`config.mk`:
```
export PLATFORM = asap7
export DESIGN_NAME = pc_fetch_unit
export DESIGN_NICKNAME = d
export VERILOG_FILES = /design/src/rtl/pc_fetch_unit_pkg.sv /design/src/rtl/pc_fetch_unit_branch_target_gen.sv /design/src/rtl/pc_fetch_unit.sv
export SDC_FILE = /design/constraint.sdc
export NUM_CORES = 1
export LEC_CHECK = 0
export BUFFER_PORTS_ARGS = -buffer_cell BUFx2_ASAP7_75t_R
export CORE_MARGIN = 1.2
export CORE_UTILIZATION = 49
export CORNER = BC
export CTS_CLUSTER_SIZE = 16
export DETAILED_ROUTE_END_ITERATION = 8
export GPL_TIMING_DRIVEN = 0
export PLACE_DENSITY = 0.86
export SETUP_SLACK_MARGIN = 30.0
export SLEW_MARGIN = 20
export SYNTH_ARGS = -nofsm -noshare
export SYNTH_HDL_FRONTEND = slang
export SYNTH_HIERARCHICAL = 1
export SYNTH_MINIMUM_KEEP_SIZE = 0
export SYNTH_SLANG_ARGS = --single-unit
```
`constraint.sdc`:
```
# times in ps, capacitances in fF
create_clock -name clk -period 920 [get_ports clk]
set_clock_uncertainty 10 [all_clocks]
set_input_delay 230 -clock clk [delete_from_list [all_inputs] [get_ports clk]]
set_output_delay 230 -clock clk [all_outputs]
set_load 3 [all_outputs]
```
`src/rtl/pc_fetch_unit_pkg.sv`:
```
// Shared constants for the fetch front end: control-transfer opcodes and fetch FSM states.
package pc_fetch_unit_pkg;

  localparam logic [6:0] OP_BRANCH = 7'b1100011;
  localparam logic [6:0] OP_JAL    = 7'b1101111;
  localparam logic [6:0] OP_JALR   = 7'b1100111;

  typedef enum logic [1:0] {
    ST_REQ  = 2'd0,
    ST_HOLD = 2'd1,
    ST_ERR  = 2'd2
  } fetch_state_e;

endpackage

```
`src/rtl/pc_fetch_unit_branch_target_gen.sv`:
```
// Combinational decode of the instruction in execute into a redirect flag and target address.
module branch_target_gen
  import pc_fetch_unit_pkg::*;
#(
  parameter int WIDTH = 32
) (
  input  logic             ex_valid,
  input  logic [WIDTH-1:0] ex_inst,
  input  logic [WIDTH-1:0] ex_pc,
  input  logic [WIDTH-1:0] alu_out,
  input  logic             cmp_out,
  output logic             redirect,
  output logic [WIDTH-1:0] target
);

  logic [WIDTH-1:0] b_imm;
  logic [WIDTH-1:0] j_imm;
  logic [WIDTH-1:0] br_target;
  logic [WIDTH-1:0] jal_target;
  logic [WIDTH-1:0] jalr_target;

  assign b_imm = {{(WIDTH-13){ex_inst[31]}}, ex_inst[31], ex_inst[7],
                  ex_inst[30:25], ex_inst[11:8], 1'b0};
  assign j_imm = {{(WIDTH-21){ex_inst[31]}}, ex_inst[31], ex_inst[19:12],
                  ex_inst[20], ex_inst[30:21], 1'b0};

  // Targets wrap modulo 2^WIDTH; JALR clears bit 0 of rs1+imm.
  assign br_target   = ex_pc + b_imm;
  assign jal_target  = ex_pc + j_imm;
  assign jalr_target = alu_out & ~(WIDTH'(1));

  always_comb begin
    redirect = 1'b0;
    target   = br_target;
    case (ex_inst[6:0])
      OP_BRANCH: begin
        redirect = ex_valid & cmp_out;
        target   = br_target;
      end
      OP_JAL: begin
        redirect = ex_valid;
        target   = jal_target;
      end
      OP_JALR: begin
        redirect = ex_valid;
        target   = jalr_target;
      end
      default: begin
        redirect = 1'b0;
        target   = br_target;
      end
    endcase
  end

endmodule

```
`src/rtl/pc_fetch_unit.sv`:
```
// Program counter and instruction fetch: one req/ack fetch at a time, one instruction held
// toward decode, with redirects from execute squashing wrong-path fetches.
module pc_fetch_unit
  import pc_fetch_unit_pkg::*;
#(
  parameter int               WIDTH    = 32,
  parameter logic [WIDTH-1:0] RESET_PC = '0
) (
  input  logic             clk,
  input  logic             rst,
  input  logic             ex_valid,
  input  logic [WIDTH-1:0] ex_inst,
  input  logic [WIDTH-1:0] ex_pc,
  input  logic [WIDTH-1:0] alu_out,
  input  logic             cmp_out,
  output logic             imem_req,
  output logic [WIDTH-1:0] imem_addr,
  input  logic             imem_ack,
  input  logic [WIDTH-1:0] imem_rdata,
  output logic             inst_valid,
  input  logic             inst_ready,
  output logic [WIDTH-1:0] inst_out,
  output logic [WIDTH-1:0] pc_out,
  output logic [WIDTH-1:0] pc_plus4,
  output logic             redirect,
  output logic             misalign_err
);

  fetch_state_e     state;
  logic [WIDTH-1:0] fetch_pc;
  logic [WIDTH-1:0] bus_pc;
  logic [WIDTH-1:0] target;
  logic             discard;

  branch_target_gen #(
    .WIDTH(WIDTH)
  ) u_target_gen (
    .ex_valid(ex_valid),
    .ex_inst (ex_inst),
    .ex_pc   (ex_pc),
    .alu_out (alu_out),
    .cmp_out (cmp_out),
    .redirect(redirect),
    .target  (target)
  );

  // While a squashed request is still outstanding the bus keeps its original address.
  assign imem_req   = (state == ST_REQ);
  assign imem_addr  = discard ? bus_pc : fetch_pc;
  assign inst_valid = (state == ST_HOLD) && !redirect;
  assign pc_plus4   = pc_out + WIDTH'(4);

  always_ff @(posedge clk) begin
    if (rst) begin
      state        <= ST_REQ;
      fetch_pc     <= RESET_PC;
      bus_pc       <= RESET_PC;
      discard      <= 1'b0;
      misalign_err <= 1'b0;
      inst_out     <= '0;
      pc_out       <= '0;
    end else begin
      case (state)
        ST_REQ: begin
          if (redirect) begin
            fetch_pc <= target;
            if (target[1]) begin
              misalign_err <= 1'b1;
              discard      <= 1'b0;
              state        <= ST_ERR;
            end else if (imem_ack) begin
              discard <= 1'b0;
            end else begin
              // Remember the in-flight address only on the first squash of this request.
              if (!discard) begin
                bus_pc <= fetch_pc;
              end
              discard <= 1'b1;
            end
          end else if (imem_ack) begin
            if (discard) begin
              discard <= 1'b0;
            end else begin
              inst_out <= imem_rdata;
              pc_out   <= fetch_pc;
              fetch_pc <= fetch_pc + WIDTH'(4);
              state    <= ST_HOLD;
            end
          end
        end
        ST_HOLD: begin
          if (redirect) begin
            fetch_pc <= target;
            if (target[1]) begin
              misalign_err <= 1'b1;
              state        <= ST_ERR;
            end else begin
              state <= ST_REQ;
            end
          end else if (inst_ready) begin
            state <= ST_REQ;
          end
        end
        ST_ERR: begin
          state <= ST_ERR;
        end
        default: begin
          state <= ST_ERR;
        end
      endcase
    end
  end

endmodule

```
`asap7_excerpts/config.mk`:
```
# From asap7/config.mk (excerpt)
# A value set with ?= is a default, which the design's own settings replace.
export DONT_USE_CELLS          = *x1p*_ASAP7* *xp*_ASAP7*
export DONT_USE_CELLS          += SDF* ICG*
export IO_PLACER_H             ?= M4
export IO_PLACER_V             ?= M5
export PLACE_DENSITY ?= 0.60
export MIN_ROUTING_LAYER       ?= M2
export MIN_CLK_ROUTING_LAYER   ?= M4
export MAX_ROUTING_LAYER       ?= M7
```
`asap7_excerpts/tech.lef`:
```
# From asap7/lef/asap7_tech_1x_201209.lef (excerpt)
LAYER M2
  TYPE ROUTING ;
  DIRECTION HORIZONTAL ;
  WIDTH 0.018 ;
  PITCH 0.045 0.036 ;
END M2
LAYER M3
  TYPE ROUTING ;
  DIRECTION VERTICAL ;
  PITCH 0.036 ;
  WIDTH 0.018 ;
END M3
LAYER M4
  TYPE ROUTING ;
  DIRECTION HORIZONTAL ;
  PITCH 0.048 ;
  WIDTH 0.024 ;
END M4
LAYER M5
  TYPE ROUTING ;
  DIRECTION VERTICAL ;
  PITCH 0.048 ;
  WIDTH 0.024 ;
END M5
LAYER M6
  TYPE ROUTING ;
  DIRECTION HORIZONTAL ;
  PITCH 0.064 ;
  WIDTH 0.032 ;
END M6
LAYER M7
  TYPE ROUTING ;
  DIRECTION VERTICAL ;
  PITCH 0.064 ;
  WIDTH 0.032 ;
  TYPE ROUTING ;
  DIRECTION VERTICAL ;
END M7
# From asap7/lef/asap7sc7p5t_28_R_1x_220121a.lef (excerpt)
SITE asap7sc7p5t
  CLASS CORE ;
  SIZE 0.054 BY 0.270 ;
END asap7sc7p5t
```
`asap7_excerpts/setRC.tcl`:
```
# From asap7/setRC.tcl (excerpt)
# Resistance in kohm and capacitance in fF, per um of wire. Final timing uses extracted values instead.
set_layer_rc -layer M2 -resistance 4.62311E-02 -capacitance 1.84542E-01
set_layer_rc -layer M3 -resistance 3.63251E-02 -capacitance 1.53955E-01
set_layer_rc -layer M4 -resistance 2.03083E-02 -capacitance 1.89434E-01
set_layer_rc -layer M5 -resistance 1.93005E-02 -capacitance 1.71593E-01
set_layer_rc -layer M6 -resistance 1.18619E-02 -capacitance 1.76146E-01
set_layer_rc -layer M7 -resistance 1.25311E-02 -capacitance 1.47030E-01
set_wire_rc -signal -resistance 3.23151E-02 -capacitance 1.73323E-01
set_wire_rc -clock -resistance 5.13971E-02 -capacitance 1.44549E-01
```
`asap7_excerpts/cells.lib`:
```
/* Parts of the Liberty data used for synthesis and timing (excerpt, values as in the source). It
   holds, for a selection of cell families, the type with the most total area after synthesis of the
   first run. It also covers part of the worst setup path after layout of the first run. Delay
   tables are given for some arcs of that path, cut to the rows and columns near its slews and
   loads. Units and nominal conditions, the same in each file, are given once. Everything else is
   left out. */
/* asap7/lib/NLDM/asap7sc7p5t_AO_RVT_FF_nldm_211120.lib.gz */
library (asap7sc7p5t_AO_RVT_FF_nldm_211120) {
  delay_model : table_lookup;
  capacitive_load_unit (1,ff);
  leakage_power_unit : "1pW";
  time_unit : "1ps";
  voltage_unit : "1V";
  nom_temperature : 0;
  nom_voltage : 0.77;
  operating_conditions (PVT_0P77V_0C) {
    process : 1;
    temperature : 0;
    voltage : 0.77;
  }
  lu_table_template (delay_template_7x7_x1) {
    variable_1 : input_net_transition;
    variable_2 : total_output_net_capacitance;
  }
  cell (AO21x1_ASAP7_75t_R) {
    area : 0.08748;
    leakage_power () {
      value : 82.0151;
    }
    pin (Y) {
      direction : output;
      function : "(A1 * A2) + (B)";
      timing () {
        related_pin : "A1";
        timing_sense : positive_unate;
        timing_type : combinational;
        cell_rise (delay_template_7x7_x1) {
          index_1 ("10, 20, 40");
          index_2 ("0.72, 1.44");
          values ( \
            "13.1817, 15.4555", \
            "14.6324, 16.9478", \
            "16.6418, 18.9863" \
          );
        }
      }
    }
    pin (A1) {
      direction : input;
      capacitance : 0.620008;
    }
    pin (A2) {
      direction : input;
      capacitance : 0.634173;
    }
    pin (B) {
      direction : input;
      capacitance : 0.634463;
    }
  }
}
/* asap7/lib/NLDM/asap7sc7p5t_INVBUF_RVT_FF_nldm_220122.lib.gz */
library (asap7sc7p5t_INVBUF_RVT_FF_nldm_211120) {
  lu_table_template (delay_template_7x7_x1) {
    variable_1 : input_net_transition;
    variable_2 : total_output_net_capacitance;
  }
  cell (BUFx2_ASAP7_75t_R) {
    area : 0.0729;
    pin (Y) {
      direction : output;
      function : "A";
      timing () {
        related_pin : "A";
        timing_sense : positive_unate;
        timing_type : combinational;
        cell_rise (delay_template_7x7_x1) {
          index_1 ("10, 20");
          index_2 ("5.76, 11.52");
          values ( \
            "20.7855, 28.5441", \
            "23.4934, 31.2509" \
          );
        }
      }
    }
    pin (A) {
      direction : input;
      capacitance : 0.577042;
    }
  }
  cell (INVx1_ASAP7_75t_R) {
    area : 0.04374;
    pin (Y) {
      direction : output;
      function : "!A";
      timing () {
        related_pin : "A";
        timing_sense : negative_unate;
        timing_type : combinational;
        cell_rise (delay_template_7x7_x1) {
          index_1 ("5, 10, 20, 40");
          index_2 ("0.72, 1.44, 2.88");
          values ( \
            "5.14806, 7.10554, 10.9386", \
            "6.61307, 8.77241, 12.5882", \
            "8.68634, 11.5546, 16.0743", \
            "11.5826, 15.3862, 21.4407" \
          );
        }
      }
    }
    pin (A) {
      direction : input;
      capacitance : 0.683716;
    }
  }
}
/* asap7/lib/NLDM/asap7sc7p5t_OA_RVT_FF_nldm_211120.lib.gz */
library (asap7sc7p5t_OA_RVT_FF_nldm_211120) {
  cell (OA211x2_ASAP7_75t_R) {
    area : 0.11664;
    leakage_power () {
      value : 109.87;
    }
    pin (Y) {
      direction : output;
      function : "(A1 * B * C) + (A2 * B * C)";
    }
    pin (A1) {
      direction : input;
      capacitance : 0.541166;
    }
    pin (A2) {
      direction : input;
      capacitance : 0.570419;
    }
    pin (B) {
      direction : input;
      capacitance : 0.437017;
    }
    pin (C) {
      direction : input;
      capacitance : 0.447261;
    }
  }
}
/* asap7/lib/NLDM/asap7sc7p5t_SIMPLE_RVT_FF_nldm_211120.lib.gz */
library (asap7sc7p5t_SIMPLE_RVT_FF_nldm_250407) {
  lu_table_template (delay_template_7x7) {
    variable_1 : input_net_transition;
    variable_2 : total_output_net_capacitance;
  }
  cell (AND3x1_ASAP7_75t_R) {
    area : 0.08748;
    pin (Y) {
      direction : output;
      function : "(A * B * C)";
      timing () {
        related_pin : "C";
        timing_sense : positive_unate;
        timing_type : combinational;
        cell_rise (delay_template_7x7) {
          index_1 ("5, 10, 20");
          index_2 ("2.88, 5.76, 11.52");
          values ( \
            "24.1915, 32.1907, 47.435", \
            "24.8589, 32.8505, 48.1122", \
            "26.0782, 34.0846, 49.3432" \
          );
        }
        cell_fall (delay_template_7x7) {
          index_1 ("20, 40");
          index_2 ("0.72, 1.44");
          values ( \
            "15.9746, 17.9579", \
            "20.0091, 22.0642" \
          );
        }
      }
    }
    pin (A) {
      direction : input;
      capacitance : 0.653322;
    }
    pin (B) {
      direction : input;
      capacitance : 0.612447;
    }
    pin (C) {
      direction : input;
      capacitance : 0.645417;
    }
  }
  cell (NAND2x1_ASAP7_75t_R) {
    area : 0.08748;
    cell_leakage_power : 73.0228;
    leakage_power () {
      value : 73.0228;
    }
    pin (Y) {
      direction : output;
      function : "(!A) + (!B)";
    }
    pin (A) {
      direction : input;
      capacitance : 1.07898;
    }
    pin (B) {
      direction : input;
      capacitance : 1.08055;
    }
  }
}
/* asap7/lib/NLDM/asap7sc7p5t_SEQ_RVT_FF_nldm_220123.lib */
library (asap7sc7p5t_SEQ_RVT_FF_nldm_220123) {
  cell (DFFHQNx1_ASAP7_75t_R) {
    area : 0.2916;
    leakage_power () {
      value : 150.698;
    }
    pin (QN) {
      direction : output;
      function : "IQN";
    }
    pin (CLK) {
      direction : input;
      capacitance : 0.52201;
    }
    pin (D) {
      direction : input;
      capacitance : 0.62135;
    }
    ff (IQN,IQNN) {
      clocked_on : "CLK";
      next_state : "!D";
    }
  }
}
```
* After elaboration in Yosys (flattened, before gate mapping) *
Cells that the tools add are included.

storage, ports and cells
  bits in registers = 132
  input bits = 134
  output and inout port bits = 132
  logic and storage cells = 58

operators by class
  add/sub/neg operators = 4
  eq/ne operators = 9
  muxes and demuxes = 20
  bitwise operators = 5
  reduce and logical (&&, ||, !) cells = 13

operators with widths
  operator                                       count
  two-way mux 32 bit                             5
  one-hot mux 32 bit (2 select lines)            2
  adder 32 x 3 -> 32 bit, second input constant  2
  adder 32 bit                                   2
  == test 7 bit, second input constant           3
  AND reduction 4 bit                            4
  two-way mux 2 bit                              7
  != test 3 bit, second input constant           2
  two-way mux 1 bit                              4
  inverter 1 bit                                 4
  one-hot mux 2 bit (2 select lines)             1
  nonzero test 2 bit                             2
  OR reduction 2 bit                             2
  != test 3 x 1 -> 1 bit, second input constant  1
  != test 3 x 2 -> 1 bit, second input constant  1
  AND reduction 3 bit                            1
  == test 2 x 1 -> 1 bit, second input constant  1
  logical NOT 2 bit                              1
  != test 2 bit, second input constant           1
  one-hot mux 1 bit (2 select lines)             1
  AND reduction 2 bit                            1
  AND 1 bit                                      1
  logical AND 1 bit                              1
  logical NOT 1 bit                              1

* Longest topological paths before layout *
Gate-level depths: netlist of the first run.

  depth after elaboration = 5
  depth in mapped cells = 19
  depth with buffers taken out = 17

* By module *
The synthesis of the first run kept the hierarchy.

by module, submodules not included
  module             times used  cells an instance  area an instance (sq um)  seq. area each (sq um)
  pc_fetch_unit      1           860                104.874                   38.491
  branch_target_gen  1           521                54.923                    0.000

* Worst setup path after synthesis of the first run *
No wires, ideal clock.

  kind = input -> output
  from = in ex_inst[3]
  to = out inst_valid
  arrival time = 370.4 ps
  data required time = 680.0 ps
  path slack = 309.6 ps
  cell stages on the path = 7
  path buffers = 2
  path through = BUFx6f INVx1 BUFx2 AO21x1 AND3x1 INVx1 AND3x1

on the way
  cells in the longest elaborated chain, start to end = 5
  elaborated cells on any way between the ends = 7
  those cells by class = eq/ne (3); mux (1); reduce/logical (3)

ends and longest elaborated chain
  element                                 line                                   source
  start, declared                         pc_fetch_unit.sv:12                    input logic [WIDTH-1:0] ex_inst,
  == test 7 bit                           pc_fetch_unit_branch_target_gen.sv:35  case (ex_inst[6:0])
  OR reduction 2 bit (no source line)     n/a
  one-hot mux 1 bit (2 select lines) (*)  pc_fetch_unit_branch_target_gen.sv:35
  net redirect                            pc_fetch_unit.sv:25                    output logic redirect,
  logical NOT 1 bit (*)                   pc_fetch_unit.sv:50                    assign inst_valid = (state == ST_HOLD) && !redirect;
  logical AND 1 bit (*)                   pc_fetch_unit.sv:50
  end, declared                           pc_fetch_unit.sv:20                    output logic inst_valid,

The timed path passes the listed nets; every way through them passes the cells marked *.

* Worst setup path after layout of the first run *
  from = in ex_inst[3]
  to = out inst_valid

on the way
  cells in the longest elaborated chain, start to end = 5
  elaborated cells on any way between the ends = 7
  those cells by class = eq/ne (3); mux (1); reduce/logical (3)

ends and longest elaborated chain
  element                                 line
  == test 7 bit                           pc_fetch_unit_branch_target_gen.sv:35
  OR reduction 2 bit (no source line)     n/a
  one-hot mux 1 bit (2 select lines) (*)  pc_fetch_unit_branch_target_gen.sv:35
  logical NOT 1 bit (*)                   pc_fetch_unit.sv:50
  logical AND 1 bit (*)                   pc_fetch_unit.sv:50

Mark *: on every way between the ends. The rest lies on a longest branch, timed or not.

* The excerpt's cells in the synthesized netlist of the first run *
instances and area
  cell type                      count  area of all instances (sq um)
  DFFHQNx1                       132    38.491
  OA211x2                        131    15.280
  AO21x1                         134    11.722
  NAND2x1                        126    11.022
  BUFx2                          109    7.946
  INVx1                          146    6.386
  AND3x1                         62     5.424
  types not in the excerpt (39)  541    63.525
  total                          1,381  159.797

* Cell delays on the worst setup path of the routed design of the first run *
Loads are pin plus wire capacitance. Wire resistance can move a delay away from a plain table lookup.

start of the path
  kind = input -> output
  arrival at the input port = 230.0 ps

arc by arc
  cell type  timing arc  edges       input wire delay (ps)  input transition (ps)  fanout  output load (fF)  cell delay (ps)
  BUFx2      A->Y        fall->fall  0.0                    0.1                    2       2.52              13.4
  BUFx6f     A->Y        fall->fall  0.2                    9.8                    10      10.52             16.0
  INVx1      A->Y        fall->rise  2.4                    15.7                   3       2.51              13.5
  BUFx2      A->Y        rise->rise  0.1                    18.7                   10      8.87              26.4
  AO21x1     A1->Y       rise->rise  2.6                    32.0                   1       0.73              15.9
  AND3x1     C->Y        rise->rise  0.1                    8.2                    7       7.46              35.9
  INVx1      A->Y        rise->fall  2.2                    51.0                   5       3.35              21.6
  AND3x1     C->Y        fall->fall  0.2                    28.2                   1       0.79              17.8
  BUFx2      A->Y        fall->fall  0.1                    7.0                    1       3.54              16.8

at the end point
  arrival time = 415.6 ps
  data required time = 680.0 ps
  path slack = 264.4 ps

==> run summary, run 1 <==
The largest single stage delay on the critical path is 36 ps. The run gives 59.0% as the utilization after layout. Setup repair after global routing left no endpoint under its margin. Global routing finished with a remaining overflow of 0.

The sum of negative setup slack is 0 ps. The startpoint-to-endpoint class of the critical path is in2out. The family with the most delay on the worst path was buffers and inverters. Along the worst hold path, the cell count comes to 2. Data on the critical path arrives at its endpoint at 416 ps. Chip width: 20.5 um. For this run, the total global-route usage over all layers was measured as 12.4%.

The number of antenna diodes was 0; the worst slew margin relative to its limit was 80.3%. The routed layout has 14.2k vias. After detailed routing, the number of remaining DRC violations is 0. The worst min-delay path class is reg2reg.

The number of nets handed over by synthesis was 1516. The tools report the post-CTS setup buffer count as 0. The most numerous cell type found on the critical path is BUFx2. Timing would allow up to 1530 MHz. TritonCTS built the clock tree. The post-detailed-route wirelength per cell is 2.47 um, and the number of cells on the critical path is 9. TritonCTS created 17 clock buffers. For the number of distinct library cells after synthesis, the log shows 46.

Dividing the detail-routed via count by the number of cells gives 7.88. For the cell count after placement, the log shows 1772. Of the synthesized area, sequential elements account for 24.1%. Summing all multi-input logic gate instances after layout gives 106 um^2. Of the available clock period, the critical path in the final layout requires 71.3%. The first global-routing pass estimated 6670 um of wire. Setup violations remaining at the end of the flow were counted as 0. The number of nets with antenna violations after routing is 0.

The filler-free cell count of the finished design came out at 1804. Routed signal wires occupy layers up through M7. The power density normalized to cell area works out to 4140 nW/um^2. The aggregate routed wire length was 4450 um; the static power due to leakage was 127 nW. The clock reaches the later pin of the worst-skew pair after 64 ps. At the end of the flow, the number of nets in the layout was 1794. Traced cell by cell, the critical path runs through BUFx2 > BUFx6f > INVx1 > BUFx2 > AO21x1 > AND3x1 > INVx1 > AND3x1 > BUFx2. The top cell types in the final layout, fill and taps aside, are BUFx2 (368), INVx1 (146), AO21x1 (134). The area overhead of the layout relative to synthesis was 18.2%; the buffering stage count on the worst path with inverters included was 6. The number of cells produced by synthesis is 1381, and the number of maximum-capacitance violations is 0. Kind of end point of the critical path: an output pin. For this block, the initial DRC count from the detailed router was 334. Once the floorplan was initialized, standard cells occupied 49.9% of the core. The setup slack at placement is 268 ps, and the area of the mapped netlist is 160 um^2.

The filler cells instantiated in the layout total 1623. Clock-pin slew was measured on the worst setup and hold paths at 13 ps. For this run, the detailed router's first-pass iteration total came to 6. The core region area was 320 um^2. Of all nets on the critical path, the largest fanout is 10. The minimum clock period works out to 656 ps. For this block, wires on M2 add up to 1490 um. The category of the worst setup path launch point is an input pin. The master of the slowest instance on the critical path was AND3x1.

Clock tree synthesis found a total of 132 sinks. The final weighted congestion in routability-driven placement was 0.609; the number of H-tree levels was 4. The number of max-slew violations in the final report came out at 0. For the number of buffers on the longest clock path, the log shows 2. The run gives 680 ps as the required time reported for the critical path endpoint.

In this run the core area contains 66 standard-cell rows. The maximum number of pins on one net before global-route repair was 17; the height of the die was 20.5 um. In the detailed route, the total length drawn on M4 is 600 um.

In this run the register-to-register setup slack is 668 ps. The post-synthesis sequential element count came out at 132. The number of hold buffers added after CTS was 0.

The number of warnings issued by yosys is 33. The count of instances resized after the clock tree is built was 0; the peak supply drop was 0.00175 V. The cell count of the worst reg-to-reg path is 7, and the die area is 419 um^2. Pin placement for this block handled 266 I/O pins. Wire segments on M3 add up to 2070 um in the final route. The number of input and output port buffers inserted works out to 259. The post-layout worst setup margin is 264 ps. The via count of the first global-routing pass is 12.9k, and the half-perimeter wire length of the detailed placement result is 3620 um. The tools report the cell at the root of the clock tree as BUFx4. After synthesis, the mean cell area works out to 0.116 um^2. The flow ran to the end, and the final reports show no timing, DRC or antenna violations.

In the final layout, flip-flops and latches occupy 38.5 um^2. Cells with a size suffix above 1 make up 47.9% of the layout. The final hold violation count was 0. Most common cell after layout, fill and taps aside: BUFx2.

For the pin with the worst max-slew slack, the measured transition is 63.0 ps. Across all hold checks on the routed design, the worst slack comes to 37.0 ps.
[per-stage QoR]
step / total power [W] / cell area, um^2
after floorplan: 0.000445 / 160
after CTS: 0.000782 / 189
after global routing: 0.000799 / 189
after global placement: 0.000503 / 183
final: 0.000783 / 189
after detailed placement: 0.000506 / 183
[cell families (layout without fill, tap and decap cells)]
group,Yosys count,count (layout),synth area share (%)
AOI/OAI and AO/OA,454,454,31.7
xor gates and xnor gates,76,76,7.68
adders and majority gates,10,10,0.867
buffers and inverters,263,554,9.56
DFF,132,132,24.1
and+or+nand+nor,446,446,26.1
[tightest hold or removal path: stages (launching register included)]
cell and delay [ps]:
DFFHQNx1 35, INVx1 7, OA21x2 16
[cell type report]
| class | count | area share [%] |
|---|---|---|
| timing repair buffer | 259 | 9.99 |
| clock buffer | 26 | 3.14 |
| tap | 132 | 2.04 |
| buffer | 117 | 4.71 |
| inverter | 146 | 3.38 |
| multi-input combinational | 986 | 56.1 |
| clock inverter | 6 | 0.262 |
| sequential | 132 | 20.4 |
[cells in the mapped netlist, drive strengths merged]
master  number  area (um^2)
AND5        10         1.34
AO221        4        0.598
AO211        4        0.933
AO21       135         11.8
OA31         5         1.09
NAND2      127         11.2
OA211      131         15.3
OA221        2        0.467
AOI221       5         1.02
AND4        12         1.24
DFFHQN     132         38.5
OA22         2        0.292
OA21        83         8.47
AO32        17         1.98
AOI211      14         2.45
AOI21       19         2.22
FA           1        0.204
BUF        117         8.89
XNOR2       45         7.29
INV        146         6.39
OR5         11         1.28
MAJ          9         1.18
AND2        57         4.99
OR3         61         5.37
OR4         30         3.08
XOR2        31         4.99
NOR3        11         1.76
AO22         7        0.919
OAI21       26         3.03
NOR2        38         3.32
OR2         22         2.01
NAND3        5        0.802
AND3        62         5.42
[layer usage]
metal,track usage (%),up-vias
M5,4.48,2
M4,3.47,221
M2,27.3,7360
M7,0.123,-
M1,-,5403
M6,0,2
M3,25.1,1227
[where the power goes]
group	switching, W	internal [W]	total, W
sequential	0.00000996	0.000238	0.000248
combinational	0.000128	0.000124	0.000253
clock	0.0000958	0.000186	0.000282
[path summary, 6_finish.rpt]
kind,start,endpoint
worst max-delay path,ex_inst[3],inst_valid
worst min-delay path,misalign_err$_SDFFE_PP0P_,misalign_err$_SDFFE_PP0P_
worst max register to register,state[1]$_SDFFE_PP0P_,inst_out[1]$_SDFFE_PP0P_
worst min register to register,misalign_err$_SDFFE_PP0P_,misalign_err$_SDFFE_PP0P_
[state kept, by name (all words and copies together), names as in the netlist]
name          count
inst_out         32
pc_out           32
state             2
discard           1
misalign_err      1
fetch_pc         32
bus_pc           32
No activity file was read; power rests on OpenSTA's default activity.
==> inputs of run 2 (changes only) <==
- ABC_AREA: default -> 1
- PLACE_DENSITY: 0.86 -> 0.88
- clock period: 920 -> 580 ps (I/O delays scaled with it)
==> run 2 against run 1 <==
Total power increased by 48%. Clock power up 31%. Sequential share of layout area is 1.2 points lower. Register-to-register slack got worse by 310 ps. Count of clock-buffer cells in the layout is the same. Global-route usage shrank 0.83 points. Worst hold slack worse by 0.55 ps. Critical path depth increased by 2. Synthesized cell count rose by 12%. Critical endpoint unchanged. Largest cell class unchanged.
==> run summary, run 2 <==
The run finished with clean final reports. The tools report the number of fill cells as 1724. The number of antenna diodes was 0. In this run, the number of DRC markers left after iteration 0 of detailed routing was 172. The tools report the via count of the first global-routing pass as 13.1k. The worst register-to-register path begins at fetch_pc[2]$_SDFFE_PP0P_.

The routed design has 4360 um of wire. The power density normalized to cell area is 5790 nW/um^2, and the highest net fanout along the worst path is 10. The period utilization was 88.1%. The critical path ends at inst_valid.

The worst-case IR drop observed on VDD is 0.00243 V. Across every metal layer, demand over resource in global routing totals 11.6%. The fraction of synthesis flops using an asynchronous set or reset pin works out to 0%. The number of max-slew violations in the final report came out at 0.

In the post-synthesis netlist, the biggest area contributors are DFFHQNx1 (22%), OA21x2 (9.5%), NAND2x1 (8.4%). After clock tree synthesis, the clock-pin slew on the worst setup and hold paths is 11 ps. The netlist uses 36 different library cells. For this run the aggregate overflow at the end of global routing stands at 0. Using the TritonRoute via totals, the vias-per-cell ratio works out to 7.10. Kind of end point of the critical path: an output pin.

The worst hold margin is 36.5 ps. Sorting the synthesized cells by how often they occur yields INVx1 (229), NAND2x1 (166), OA21x2 (160). The sequential cell area in the final layout is 38.5 um^2. The cell with the most instances after synthesis was INVx1. The most critical setup path has its startpoint at ex_inst[6]. The total power of the final layout came out at 0.00116 W. Setup violations remaining at the end of the flow were counted as 0. The required time reported for the critical path endpoint was 425 ps; the first-pass GRT wire length was 6720 um. After detailed routing, the number of remaining DRC violations is 0. The number of H-tree levels is 4. From synthesis to final layout, the design area changed by 16.4%. The setup slack at placement was 69.2 ps; the count of instances resized after the clock tree is built was 0. The first detailed-routing pass ran for 6 iterations. Counting every net in the synthesized netlist gives 1678. Master of the slowest instance on the critical path: AND3x1. The run gives 172 um^2 as the area of the mapped netlist. The post-layout worst setup margin is 69.0 ps.

The tools report the number of placement rows as 68. The count of boundary I/O pins is 266, and the clock buffer count from CTS is 17. The tools report the final hold violation count as 0. For this run, the leading register cell type out of synthesis is DFFHQNx1. After routing the design area is 201 um^2. In this run the static leakage power is 128 nW.

Setup repair after global routing left no endpoint under its margin. TritonCTS built the clock tree. Entering global routing, the biggest net connects 17 pins. The delay contributed by the slowest stage of the critical path was 30 ps. Data arrives at the worst endpoint at 356 ps. The most common cell after layout, fill and taps aside was BUFx2. The endpoint identified for the worst register-to-register timing path is fetch_pc[19]$_SDFFE_PP0P_. The post-detailed-route wirelength per cell works out to 2.21 um.

Worst min-delay path class: reg2reg. The minimum clock period was 511 ps; the die area was 447 um^2. Setup slack on the worst flop-to-flop path: 361 ps. STA classifies the critical path startpoint as an input pin. After synthesis, the largest area contributor takes up 22.3% of total cell area.

Once the clock tree was built, the setup fixing pass inserted 0 buffers. Summing all multi-input logic gate instances after layout gives 117 um^2. Buffers placed on the I/O ports in this run total 263. The Yosys step of the flow raised 33 warnings. The number of hold buffers added after CTS was 0. The clock net in this run drives a total of 132 sinks. The number of buffers on the longest clock path was 2; the number of cells produced by synthesis was 1543. The post-synthesis sequential element count was 132. The worst register-to-register path has a depth of 8.

In this run the mean area of a mapped cell was 0.112 um^2. Of all cell types, the one taking the most synthesized area is DFFHQNx1. The share of cells above drive strength 1 is 42.1%. For the via count, the log shows 14.0k.

Once detailed placement completed, the half-perimeter wirelength came to 3770 um. In the layout the commonest cells are BUFx2 (312), INVx1 (229), NAND2x1 (166). The achievable frequency was 1960 MHz. The proportion of synthesized chip area in sequential cells is 22.3%.

The worst setup path is of the in2out kind. In this run the standard cell core region covers 343 um^2. The number of nets with antenna violations after routing is 0. The chip width works out to 21.1 um. The worst slew margin relative to its limit was 82.8%.

Measured along the y axis, the die boundary spans 21.1 um. The transition at the pin with the smallest max-transition slack is 55.1 ps. Post-placement cell area: 195 um^2.

The tool flagged a number of max-cap violations equal to 0. The signal on the critical path passes through BUFx2 > NAND2x2 > NOR2x2 > BUFx3 > AND3x1 > INVx1 > NAND2x1 > OA21x2 > INVx1 > AND3x1 > BUFx2. In this run the clock root is driven by a BUFx4.

Setup total negative slack on the finished layout was measured at 0 ps. The congestion estimate from routability-driven global placement came to 0.598. Initial standard-cell utilization of the core: 50.2%.

At the later pin of the worst-skew pair, clock insertion delay measures 63 ps. The net count of the finished layout is 1960.
-- run 2: cell count changes in the layout (fill, tap and decap cells not counted), moves of 28 or more --
cell / previous run / this run
OAI21x1: 26 / 92
INVx1: 146 / 229
AND3x1: 62 / 29
AOI21x1: 19 / 106
OA211x2: 131 / 35
AO21x1: 134 / 94
NAND2x1: 126 / 166
OR3x1: 59 / 1
XOR2x2: 30 / 61
OA21x2: 83 / 160
XNOR2x2: 40 / 5
BUFx2: 368 / 312
AND2x2: 57 / 85
NOR2x1: 38 / 152
-- run 2: critical path: cells and delay by family --
family	cells	cell delay, ps
buffers and inverters	5	97
AOI/OAI and AO/OA	1	24
and+or+nand+nor	5	86
-- run 2: routing by layer --
| metal | wire (um) | vias to the layer above | track usage [%] |
|---|---|---|---|
| M1 | - | 5514 | - |
| M2 | 1520 | 7412 | 24.4 |
| M3 | 2140 | 951 | 24.3 |
| M4 | 534 | 132 | 4.59 |
| M5 | 153 | 0 | 2.84 |
| M6 | 0 | 0 | 0 |
| M7 | 0 | - | 0 |
-- run 2: layout make-up --
class	instances	share of cell area, %
clock inverter	6	0.233
inverter	244	5.45
sequential	132	19.2
timing repair buffer	263	9.56
multi-input combinational	1097	58.3
clock buffer	26	2.35
buffer	70	2.99
tap	136	1.98
-- run 2: kinds of logic after synthesis --
family,count (synthesis),synth area share [%]
AND/OR/NAND/NOR,528,30.0
AO/OA/AOI/OAI,496,30.9
buffers and inverters,314,9.83
flip-flops,132,22.3
XOR/XNOR,72,6.75
adder cells (fa/ha/maj),1,0.119
-- run 2: worst min-delay path by stage --
stage,from,endpoint,slack [ps],depth (start not counted)
final,misalign_err$_SDFFE_PP0P_,misalign_err$_SDFFE_PP0P_,36,2
after global routing,misalign_err$_SDFFE_PP0P_,misalign_err$_SDFFE_PP0P_,39,2
after CTS,misalign_err$_SDFFE_PP0P_,misalign_err$_SDFFE_PP0P_,37,2
after detailed placement,misalign_err$_SDFFE_PP0P_,misalign_err$_SDFFE_PP0P_,36,2
after global placement,misalign_err$_SDFFE_PP0P_,misalign_err$_SDFFE_PP0P_,36,2
after floorplan,fetch_pc[4]$_SDFFE_PP0P_,fetch_pc[4]$_SDFFE_PP0P_,35,1
-- run 2: report_power, final --
| part | leakage (nW) | switching [W] | internal, W | total (W) |
|---|---|---|---|---|
| combinational | 102 | 0.000226 | 0.000179 | 0.000405 |
| clock | 4.71 | 0.000143 | 0.000227 | 0.000370 |
| sequential | 21.5 | 0.0000153 | 0.000371 | 0.000387 |
-- run 2: stage by stage --
| step | util [%] | cells |
|---|---|---|
| detailed placement | 57.0 | 1942 |
| finish | 58.5 | 1974 |
| global route | 58.5 | 1974 |
| global placement | 57.0 | 1942 |
| floorplan | - | 1543 |
| CTS | 58.5 | 1974 |
